[src/rtl/reg_op_sequencer.sv]
// reg_op_sequencer
// Four-state instruction sequencer that drives an external three-port
// register file. Each instruction goes IDLE -> READ -> EXEC -> WRITE:
// the sources are read, the ALU result and flags are computed, and the
// result is then written back. The result and flags stay visible until
// the next WRITE.
//
// Ports
//   clk, rst            : clock and synchronous active-high reset
//   instr_valid/ready   : instruction handshake (ready only in IDLE)
//   op, rd, rs1, rs2    : opcode, destination and source register indices
//   imm                 : immediate operand for LDI
//   ra1, ra2, rd1, rd2  : register-file read addresses and combinational data
//   we3, wa3, wd3       : register-file write port
//   done                : one-cycle completion pulse, high during WRITE
//   result, zero, carry : last computed value and its status flags

module reg_op_sequencer #(
    parameter int WIDTH = 8
) (
    input  logic             clk,
    input  logic             rst,
    input  logic             instr_valid,
    output logic             instr_ready,
    input  logic [2:0]       op,
    input  logic [2:0]       rd,
    input  logic [2:0]       rs1,
    input  logic [2:0]       rs2,
    input  logic [WIDTH-1:0] imm,
    output logic [2:0]       ra1,
    output logic [2:0]       ra2,
    input  logic [WIDTH-1:0] rd1,
    input  logic [WIDTH-1:0] rd2,
    output logic             we3,
    output logic [2:0]       wa3,
    output logic [WIDTH-1:0] wd3,
    output logic             done,
    output logic [WIDTH-1:0] result,
    output logic             zero,
    output logic             carry
);

    typedef enum logic [1:0] {IDLE, READ, EXEC, WRITE} state_t;

    typedef enum logic [2:0] {
        OP_ADD = 3'b000,
        OP_SUB = 3'b001,
        OP_AND = 3'b010,
        OP_OR  = 3'b011,
        OP_XOR = 3'b100,
        OP_MOV = 3'b101,
        OP_LDI = 3'b110,
        OP_CMP = 3'b111
    } opcode_t;

    state_t           state;
    opcode_t          op_q;
    logic [2:0]       rd_q;
    logic [WIDTH-1:0] imm_q;
    logic [WIDTH-1:0] opa;
    logic [WIDTH-1:0] opb;

    logic [WIDTH-1:0] alu_res;
    logic             alu_carry;
    logic [WIDTH:0]   sum_ext;

    // Ready is gated by rst so it is low during reset and rises in the
    // very first cycle after reset is released.
    assign instr_ready = (state == IDLE) && !rst;

    // The extra top bit of the sum is the ADD carry-out.
    assign sum_ext = {1'b0, opa} + {1'b0, opb};

    // ALU operating on the operands latched at the end of READ.
    always_comb begin
        alu_res   = '0;
        alu_carry = 1'b0;
        case (op_q)
            OP_ADD: begin
                alu_res   = sum_ext[WIDTH-1:0];
                alu_carry = sum_ext[WIDTH];
            end
            OP_SUB, OP_CMP: begin
                alu_res   = opa - opb;
                alu_carry = (opa < opb);
            end
            OP_AND: alu_res = opa & opb;
            OP_OR:  alu_res = opa | opb;
            OP_XOR: alu_res = opa ^ opb;
            OP_MOV: alu_res = opa;
            OP_LDI: alu_res = imm_q;
            default: alu_res = '0;
        endcase
    end

    // Sequencer FSM. The write-port and status outputs are loaded at the
    // end of EXEC so they are valid throughout WRITE. we3 and done default
    // low, so they pulse for exactly one cycle. Reset in any state drops
    // the in-flight op before it reaches WRITE.
    always_ff @(posedge clk) begin
        if (rst) begin
            state  <= IDLE;
            op_q   <= OP_ADD;
            rd_q   <= '0;
            imm_q  <= '0;
            opa    <= '0;
            opb    <= '0;
            ra1    <= '0;
            ra2    <= '0;
            we3    <= 1'b0;
            wa3    <= '0;
            wd3    <= '0;
            done   <= 1'b0;
            result <= '0;
            zero   <= 1'b0;
            carry  <= 1'b0;
        end else begin
            we3  <= 1'b0;
            done <= 1'b0;
            case (state)
                IDLE: begin
                    if (instr_valid) begin
                        op_q  <= opcode_t'(op);
                        rd_q  <= rd;
                        imm_q <= imm;
                        ra1   <= rs1;
                        ra2   <= rs2;
                        state <= READ;
                    end
                end
                READ: begin
                    opa   <= rd1;
                    opb   <= rd2;
                    state <= EXEC;
                end
                EXEC: begin
                    result <= alu_res;
                    zero   <= (alu_res == '0);
                    carry  <= alu_carry;
                    wa3    <= rd_q;
                    wd3    <= alu_res;
                    // Register 0 is read-only zero; CMP only updates flags.
                    we3    <= (op_q != OP_CMP) && (rd_q != 3'd0);
                    done   <= 1'b1;
                    state  <= WRITE;
                end
                WRITE: begin
                    state <= IDLE;
                end
                default: state <= IDLE;
            endcase
        end
    end

endmodule

[config.mk]
export PLATFORM = ihp-sg13g2
export DESIGN_NAME = reg_op_sequencer
export DESIGN_NICKNAME = d
export VERILOG_FILES = /design/src/rtl/reg_op_sequencer.sv
export SDC_FILE = /design/constraint.sdc
export NUM_CORES = 1
export LEC_CHECK = 0
export ABC_AREA = 0
export ABC_CLOCK_PERIOD_IN_PS = 2100
export BUFFER_PORTS_ARGS = -buffer_cell sg13g2_buf_2
export CORE_AREA = 18 18 106 175
export DETAILED_ROUTE_END_ITERATION = 16
export DIE_AREA = 0 0 124 193
export PLACE_DENSITY = 0.78
export SLEW_MARGIN = 20
export SYNTH_ARGS = -nofsm -noshare
export SYNTH_HDL_FRONTEND = slang
export SYNTH_SLANG_ARGS = --single-unit
[constraint.sdc]
create_clock -name clk -period 2.1 [get_ports clk]
set_input_delay 0.21 -clock clk [delete_from_list [all_inputs] [get_ports clk]]
set_output_delay 0.21 -clock clk [all_outputs]
set_load 0.01 [all_outputs]
==> qor.txt, run 1 <==
outcome: finished clean
sequential area share after synthesis: 0.3929
Worst-Margin Slew: 0.3719 ns
Worst slew margin: 0.8517
RSZ-0062 raised after global routing: no
clk slew on worst S/H paths: 0.03 ns
reg2reg path depth: 9
drt first pass iters: 4
final hold vios: 0
vias in the first global route: 3449
max-slew violation count: 0
first-pass GRT wire length: 21950 um
Syn Area/Cell: 13.68 um2
Critical Path Start: opb[2]
initial antenna violation count: 0
routed wire length: 13810 um
reg2reg end: zero
DIE AREA: 0.02393 mm2
Leak Pwr: 396.9 nW
placed instance area: 0.007283 mm2
GRT Total Usage: 0.08157
I/O pins: 69
most frequent cell after synthesis: nand2_1
Reg-to-Reg Start: opb[2]
Via Count: 3617
hold crit path type: input port to register
Crit-path slowest cell: a221oi_1
cell family with most CP delay: simple AND/OR/NAND/NOR gates
WL/cell: 22.93 um
DRT iter0 DRCs: 292
DRC violations left: 0
post-CTS setup buffers: 0
Clock Tree Root: buf_8
Crit Path Category: register to register
startpoint types: register
yosys warns: 1
share of layout cells above drive strength 1: 0.1429
top-area cell type share of the netlist area: 0.3929
largest net degree at the start of global routing: 9
Fillers: 827
Worst path max stage delay: 0.24 ns
fmax: 0.5523 GHz
# resized after CTS: 0
cell chain of the critical path: buf_1 -> nor2b_1 -> o21ai_1 -> nor4_1 -> nor3_1 -> xor2_1 -> a221oi_1 -> and4_1 -> a21o_1
synth top area cells: dfrbpq_1 (39%), nand2_1 (12%), a21oi_1 (7.4%)
Hold-fix buffers, CTS: 0
Chip Height: 193 um
H-tree depth: 3
post-synthesis cell count: 483
Cell variety after synth: 37
Remaining Overflow, GRT: 0
Area Overhead vs Synth: 13.67%
RePlAce Congestion: 0.5572
Tmin final: 1.811 ns
CP Capture Type: register
Final HPWL DP: 11540 um
CTS tree: done
Num CTS Buffers: 9
DRT antenna net count: 0
CP required: 2.16 ns
FF-to-FF setup slack: 0.29 ns
Initial Util: 0.4881
Layout Nets: 640
Final TNS setup: 0 ns
worst-case clock buffer depth: 2
Tap Count: 0
chip width: 124 um
Metal2 wire length: 7501 um
max capacitance violation total: 0
vias per cell: 6.008
crit share post-route: 0.8622
Post-synth top cells: nand2_1 (108), a21oi_1 (54), dfrbpq_1 (53), o21ai_1 (48), buf_1 (36)
core area: 0.01354 mm2
Max rail drop VDD: 2.929 mV
Pwr per Cell Area: 318.1 mW/mm2
Final setup violation count: 0
Crit path depth: 9
Tot Pwr: 2.390 mW
clock sink count: 53
max-fanout violation count: 0
Worst Path Arrival: 1.87 ns
crit-path max FO: 8
Synth Register Bits: 53
post-route cell area: 0.007512 mm2
crit path to: zero
Metal3 wire len: 4827 um
worst path buffer plus inverter count: 1
FP Rows: 41
predominant post-synthesis flop cell: dfrbpq_1
cell taking the most area after synthesis: dfrbpq_1
clock latency at the later pin of the worst-skew pair: 0.18 ns
Worst Skew: 0.001900 ns
antenna cells: 0
DR WL Metal4: 1476 um
IO Port Bufs: 68
synthesized cell area: 0.006608 mm2
## state kept, by name, indices dropped and copies added (netlist names)
signal  count
carry       1
done        1
imm_q       8
op_q        3
opa         8
opb         8
ra1         3
ra2         3
rd_q        3
result      8
state       2
wa3         3
we3         1
zero        1
## cells in the final DEF, fill, tap and decap left out
cell / count
a21o_1: 4
a21oi_1: 54
a221oi_1: 11
a22oi_1: 9
and2_1: 9
and3_1: 3
and4_1: 1
buf_1: 38
buf_2: 68
buf_8: 9
dfrbpq_1: 53
inv_1: 21
inv_2: 1
mux2_1: 3
nand2_1: 108
nand2b_1: 11
nand3_1: 9
nand3b_1: 1
nand4_1: 2
nor2_1: 27
nor2_2: 1
nor2b_1: 16
nor2b_2: 1
nor3_1: 13
nor3_2: 1
nor4_1: 3
nor4_2: 2
o21ai_1: 48
or2_1: 1
or2_2: 2
or3_2: 1
or4_1: 2
tiehi: 53
xnor2_1: 10
xor2_1: 6
## metal layers
metal | global-route usage | share of wire
Metal5 | 0 | 0
Metal4 | 0.01794 | 0.11
Metal3 | 0.09361 | 0.35
Metal2 | 0.2378 | 0.54
## cell families after synthesis
kind of cell | Yosys count | share of synthesized area
multiplexers | 3 | 0.008238
flip-flops | 53 | 0.3929
AO/OA/AOI/OAI | 126 | 0.1867
other | 1 | 0.001098
buffers and inverters | 70 | 0.1060
XOR/XNOR | 16 | 0.03515
AND/OR/NAND/NOR | 214 | 0.2699
## worst min-delay path: cells and delay by family
family                 cells  cell delay, ns
buffers and inverters      1            0.06
AND/OR/NAND/NOR            1            0.03
AO/OA/AOI/OAI              1            0.05
## layout make-up
class | count | area [um2] | area share
Tie cell | 53 | 384.7 | 0.05121
Multi-Input combinational cell | 359 | 3304 | 0.4399
Clock buffer | 9 | 212.3 | 0.02826
Sequential cell | 53 | 2596 | 0.3457
Inverter | 19 | 105.2 | 0.01401
Timing Repair Buffer | 106 | 892.7 | 0.1188
Clock inverter | 3 | 16.33 | 0.002174
## report_power, final
part           switching, mW  internal, mW  total (mW)
clock                  0.238         0.320       0.558
combinational          0.217         0.140       0.357
sequential            0.0357          1.44        1.47
## metrics by stage
step,util,std cells,hold slack (ns),setup WS [ns]
after CTS,0.5548,602,0.1882,0.2797
after floorplan,-,535,0.2777,0.6352
after global placement,0.5379,590,0.2875,0.3591
after detailed placement,0.5379,590,0.2889,0.2943
after global routing,0.5548,602,0.1872,0.05719
final,0.5548,602,0.2011,0.2893
## worst min-delay path by stage
stage                         from       end  slack [ns]  cells after the start
final                       rd1[3]    opa[3]        0.20                      3
after floorplan           imm_q[0]  imm_q[0]        0.28                      2
after CTS                   rd1[5]    opa[5]        0.19                      3
after detailed placement    opb[4]    opb[4]        0.29                      2
after global placement      opb[4]    opb[4]        0.29                      2
after global routing         op[2]   op_q[2]        0.19                      3
Power figures use the tool's default switching activity.
==> run 2, diff against run 1 <==
--- a/config.mk
+++ b/config.mk
@@ -12,6 +12,7 @@
 export DETAILED_ROUTE_END_ITERATION = 16
 export DIE_AREA = 0 0 124 193
 export PLACE_DENSITY = 0.78
+export REMOVE_ABC_BUFFERS = 1
 export SLEW_MARGIN = 20
 export SYNTH_ARGS = -nofsm -noshare
 export SYNTH_HDL_FRONTEND = slang
==> qor.txt, run 2 (same netlist as run 1, synthesis figures left out) <==
outcome: finished clean
RePlAce Congestion: 0.5057 (-9.2%)
first-pass GRT wire length: 20690 um (-5.7%)
Final HPWL DP: 10810 um (-6.4%)
CTS tree: done
Initial Util: 0.4881 (unchanged)
RSZ-0062 raised after global routing: no
I/O pins: 69 (unchanged)
GRT Total Usage: 0.07592 (-0.005650)
Reg-to-Reg Start: op_q[0]
Pwr per Cell Area: 318.0 mW/mm2 (about the same)
max-slew violation count: 0 (unchanged)
fmax: 0.5668 GHz (+2.6%)
final hold vios: 0 (unchanged)
Chip Height: 193 um (unchanged)
Leak Pwr: 399.3 nW (+0.61%)
Metal3 wire len: 4656 um (-3.5%)
DRT antenna net count: 0 (unchanged)
Worst Skew: 0.003347 ns (+0.001447 ns)
drt first pass iters: 4 (unchanged)
commonest cells after routing, fill and taps aside: nand2_1 (108), buf_2 (69), a21oi_1 (54), dfrbpq_1 (53), tiehi (53)
Area Overhead vs Synth: 13.26%
share of layout cells above drive strength 1: 0.1455 (+0.002628)
hold path startpoint: rd1[3]
reg2reg path depth: 10 (+1)
Tot Pwr: 2.380 mW (-0.41%)
clk slew on worst S/H paths: 0.03 ns (about the same)
Clock Tree Root: buf_8
IO Port Bufs: 68 (unchanged)
clock sink count: 53 (unchanged)
worst hold path depth: 3 (unchanged)
worst-case clock buffer depth: 2 (unchanged)
most frequent standard cell in the layout excluding fill and tap cells: nand2_1
DIE AREA: 0.02393 mm2 (unchanged)
startpoint types: register
Via Count: 3523 (-2.6%)
chip width: 124 um (unchanged)
reg2reg end: zero
FF-to-FF setup slack: 0.34 ns (+0.05 ns)
WL/cell: 21.74 um (-5.2%)
DRC violations left: 0 (unchanged)
Post-Layout Cell Count: 598 (-0.66%)
max-fanout violation count: 0 (unchanged)
Max rail drop VDD: 2.935 mV (+0.21%)
antenna cells: 0 (unchanged)
vias in the first global route: 3411 (-1.1%)
clock latency at the later pin of the worst-skew pair: 0.18 ns (about the same)
Final TNS setup: 0 ns (unchanged)
largest net degree at the start of global routing: 9 (unchanged)
fin util: 0.5528 (-0.002010)
H-tree depth: 3 (unchanged)
initial antenna violation count: 0 (unchanged)
max capacitance violation total: 0 (unchanged)
FP Rows: 41 (unchanged)
DR WL Metal4: 1005 um (-32%)
CP Capture Type: register
core area: 0.01354 mm2 (unchanged)
Layout Nets: 636 (-0.63%)
Num CTS Buffers: 9 (unchanged)
routed wire length: 13000 um (-5.8%)
hold endpoint: opa[3]
placed cells: 586 (-0.68%)
Worst slew margin: 0.8400 (-0.01167)
post-CTS setup buffers: 0 (unchanged)
Worst Path Arrival: 1.83 ns (-0.04 ns)
# resized after CTS: 0 (unchanged)
crit share post-route: 0.8402 (-0.02203)
crit-path max FO: 8 (unchanged)
Hold-fix buffers, CTS: 0 (unchanged)
Worst-Margin Slew: 0.4012 ns (+0.02925 ns)
Remaining Overflow, GRT: 0 (unchanged)
vias per cell: 5.891 (-1.9%)
Tap Count: 0 (unchanged)
Final setup violation count: 0 (unchanged)
Fillers: 823 (-0.48%)
Tmin final: 1.764 ns (-0.04627 ns)
Crit Path Category: register to register
DRT iter0 DRCs: 299 (+2.4%)
hold crit path type: input port to register
Metal2 wire length: 7338 um (-2.2%)
CP required: 2.16 ns (about the same)
run 2: worst max path at each step:
stage            start    to  slack, ns  cells past startpoint
2_1_floorplan  op_q[0]  zero       0.56                      8
3_5_place_dp   op_q[0]  zero       0.39                     10
5_1_grt         opb[2]  zero       0.24                      9
4_1_cts        op_q[0]  zero       0.37                     10
6_report       op_q[0]  zero       0.34                     10
3_3_place_gp    opb[0]  zero       0.44                      8
run 2: metrics by stage:
stage	worst slack [ns]	hold slack [ns]	area, um2
6_report	0.3356	0.2029	7484
5_1_grt	0.2350	0.1889	7484
4_1_cts	0.3715	0.1861	7484
3_5_place_dp	0.3859	0.2918	7256
3_3_place_gp	0.4403	0.2853	7256
2_1_floorplan	0.5581	0.2627	6390
run 2: report_power, final:
group / internal (mW) / switching [mW] / total, mW
registers: 1.44 / 0.0332 / 1.47
logic: 0.138 / 0.211 / 0.348
clock network: 0.320 / 0.239 / 0.559
run 2: layout make-up:
class	count	area (um2)	share of cell area
tie cells	53	384.7	0.05139
multi-input cells	359	3304	0.4415
clock buffers	9	212.3	0.02836
clock inverters	3	16.33	0.002182
flip-flops and latches	53	2596	0.3469
inverters	19	105.2	0.01406
repair buffers	102	865.5	0.1156
run 2: critical path: stages (launching register included):
cell and delay (ns):
dfrbpq_1 0.21, buf_1 0.15, buf_1 0.17, o21ai_1 0.11
a21oi_1 0.08, or2_2 0.14, a22oi_1 0.08, nand4_1 0.23
nor4_2 0.19, and4_1 0.17, a21o_1 0.10
run 2: layer usage:
metal,share of wire,up-vias,global-route usage
Metal5,0,-,0
Metal4,0.077,0,0.007375
Metal3,0.36,162,0.09361
Metal2,0.56,1531,0.2218
Metal1,-,1830,-
==> run 3, diff against run 2 <==
--- a/config.mk
+++ b/config.mk
@@ -6,12 +6,12 @@
 export NUM_CORES = 1
 export LEC_CHECK = 0
 export ABC_AREA = 0
-export ABC_CLOCK_PERIOD_IN_PS = 2100
+export ABC_CLOCK_PERIOD_IN_PS = 1600
 export BUFFER_PORTS_ARGS = -buffer_cell sg13g2_buf_2
 export CORE_AREA = 18 18 106 175
 export DETAILED_ROUTE_END_ITERATION = 16
 export DIE_AREA = 0 0 124 193
-export PLACE_DENSITY = 0.78
+export PLACE_DENSITY = 0.8
 export REMOVE_ABC_BUFFERS = 1
 export SLEW_MARGIN = 20
 export SYNTH_ARGS = -nofsm -noshare
==> constraint.sdc (replaced) <==
create_clock -name clk -period 1.6 [get_ports clk]
set_input_delay 0.16 -clock clk [delete_from_list [all_inputs] [get_ports clk]]
set_output_delay 0.16 -clock clk [all_outputs]
set_load 0.01 [all_outputs]
==> qor.txt, run 3 (same netlist as run 1, synthesis figures left out) <==
Worst Skew: 0.004955 ns (+0.001608 ns)
Initial Util: 0.4881 (unchanged)
final hold vios: 0 (unchanged)
FP Rows: 41 (unchanged)
Logic pwr share: 0.158 (+0.012)
Leak Pwr: 385.3 nW (-3.5%)
share of layout cells above drive strength 1: 0.1732 (+0.02774)
fin util: 0.5811 (+0.02828)
DRT iter0 DRCs: 303 (+1.3%)
core area: 0.01354 mm2 (unchanged)
clk slew on worst S/H paths: 0.04 ns (about the same)
Tot Pwr: 3.183 mW (+34%)
CP required: 1.67 ns (-0.49 ns)
RePlAce Congestion: 0.5143 (+1.7%)
Worst-Margin Slew: 0.3215 ns (-0.07966 ns)
chip width: 124 um (unchanged)
Crit Path Category: register to register
commonest cells after routing, fill and taps aside: nand2_1 (107), buf_2 (73), buf_1 (64), a21oi_1 (53), tiehi (53)
DRT antenna net count: 0 (unchanged)
Clk pwr share: 0.233 (-0.002)
CP Capture Type: register
DRC violations left: 0 (unchanged)
clock sink count: 53 (unchanged)
Worst Path Arrival: 1.65 ns (-0.18 ns)
initial antenna violation count: 0 (unchanged)
Register Area: 0.002609 mm2 (+0.49%)
I/O pins: 69 (unchanged)
Worst slew margin: 0.8718 (+0.03177)
worst hold path depth: 3 (unchanged)
Fillers: 790 (-4.0%)
GRT Total Usage: 0.07885 (+0.002931)
RSZ-0062 raised after global routing: yes
Tap Count: 0 (unchanged)
cell chain of the critical path: buf_2 -> nand2b_2 -> o21ai_1 -> a221oi_1 -> buf_2 -> nor4_2 -> buf_1 -> nor4_1 -> a21oi_1 -> and4_1 -> a21o_1
switching pwr: 0.6585 mW (+36%)
Chip Height: 193 um (unchanged)
Clock Tree Root: buf_8
Max rail drop VDD: 3.767 mV (+28%)
Via Count: 3673 (+4.3%)
max-fanout violation count: 0 (unchanged)
most frequent standard cell in the layout excluding fill and tap cells: nand2_1
Sw Share: 0.2069 (+0.003957)
Multi-input gate area: 0.003366 mm2 (+1.9%)
antenna cells: 0 (unchanged)
reg2reg path depth: 11 (+1)
H-tree depth: 3 (unchanged)
Final HPWL DP: 11120 um (+2.8%)
crit-path max FO: 5 (-3)
outcome: finished clean
vias in the first global route: 3453 (+1.2%)
CTS tree: done
routed wire length: 13670 um (+5.2%)
Remaining Overflow, GRT: 0 (unchanged)
Num CTS Buffers: 9 (unchanged)
worst-case clock buffer depth: 2 (unchanged)
largest net degree at the start of global routing: 9 (unchanged)
startpoint types: register
vias per cell: 5.784 (-1.8%)
Final setup violation count: 0 (unchanged)
Reg-to-Reg Start: opb[2]
Area Overhead vs Synth: 19.06%
Tmin final: 1.588 ns (-0.1760 ns)
Crit-path slowest cell: dfrbpq_2
IO Port Bufs: 68 (unchanged)
CP dominant cell by count: buf_2
clock latency at the later pin of the worst-skew pair: 0.18 ns (about the same)
Pwr per Cell Area: 404.6 mW/mm2 (+27%)
Flop pwr share: 0.609 (-0.010)
first-pass GRT wire length: 21300 um (+2.9%)
fmax: 0.6296 GHz (+11%)
Post-Layout Cell Count: 635 (+6.2%)
hold crit path type: input port to register
hold path startpoint: rd1[1]
reg2reg end: zero
drt first pass iters: 5 (+1)
Int Power: 2.524 mW (+33%)
WL/cell: 21.53 um (-0.97%)
Final Hold Slack: 0.1482 ns (-0.05472 ns)
FF-to-FF setup slack: 0.01 ns (-0.32 ns)
max capacitance violation total: 0 (unchanged)
Layout Nets: 673 (+5.8%)
hold endpoint: opa[1]
max-slew violation count: 0 (unchanged)
placed cells: 614 (+4.8%)
crit share post-route: 0.9928 (+0.1526)
Worst path max stage delay: 0.20 ns (-0.03 ns)
DIE AREA: 0.02393 mm2 (unchanged)
[run 3: cell count changes in the layout (fill, tap and decap cells not counted), moves of 3 or more]
cell / change
dfrbpq_1: -7
buf_2: +4
buf_1: +31
nor2b_2: +3
dfrbpq_2: +7
nor2b_1: -3
[run 3: power by group through the flow]
stage	combinational, mW	sequential (mW)	clock (mW)
6_report	0.504	1.94	0.741
3_3_place_gp	0.461	1.95	0
3_5_place_dp	0.475	1.95	0
2_1_floorplan	0.261	1.96	0
5_1_grt	0.561	1.95	0.808
4_1_cts	0.478	1.94	0.768
[run 3: layout make-up]
type / count / area share
Sequential cell: 53 / 0.3316
Tie cell: 53 / 0.04889
Clock buffer: 9 / 0.02698
Clock inverter: 3 / 0.002076
Timing Repair Buffer: 139 / 0.1492
Multi-Input combinational cell: 359 / 0.4278
Inverter: 19 / 0.01338
[run 3: how the worst max path moves through the flow]
stage	from	end	slack [ns]	cells past startpoint
final	opb[2]	zero	0.01	11
after CTS	opa[0]	zero	0.002	9
after global routing	opa[0]	zero	-0.10	10
after global placement	opb[2]	zero	0.02	8
after detailed placement	opb[1]	zero	-0.01	8
after floorplan	op_q[0]	zero	0.06	8
[run 3: what timing repair did]
action / 4_1_cts / 5_1_grt
setup buffers: 1 / 8
setup endpoints to repair: 2 / 5
resized for setup: 3 / 17
pin swaps: 3 / 12
gates cloned: 0 / 0
hold buffers: 0 / 0
[run 3: per-stage QoR]
step / setup TNS (ns) / cell area, um2 / setup WS, ns
floorplan: 0 / 6390 / 0.05814
global placement: 0 / 7479 / 0.02030
detailed placement: -0.01038 / 7479 / -0.01038
CTS: 0 / 7729 / 0.002498
global route: -0.2412 / 7867 / -0.1006
finish: 0 / 7867 / 0.01158
[run 3: critical path: cells and delay by family (launching register included)]
| family | cells | cell delay, ns |
|---|---|---|
| and+or+nand+nor | 4 | 0.50 |
| buffers and inverters | 3 | 0.32 |
| DFF | 1 | 0.20 |
| AOI/OAI and AO/OA | 4 | 0.44 |
[run 3: metal layers]
layer   track usage  wire length (um)  vias up  part of all wire
Metal4     0.009169              1158        0             0.085
Metal1            -                 -     1907                 -
Metal5            0                 0        -                 0
Metal2       0.2346              7879     1599              0.58
Metal3      0.09302              4634      167              0.34
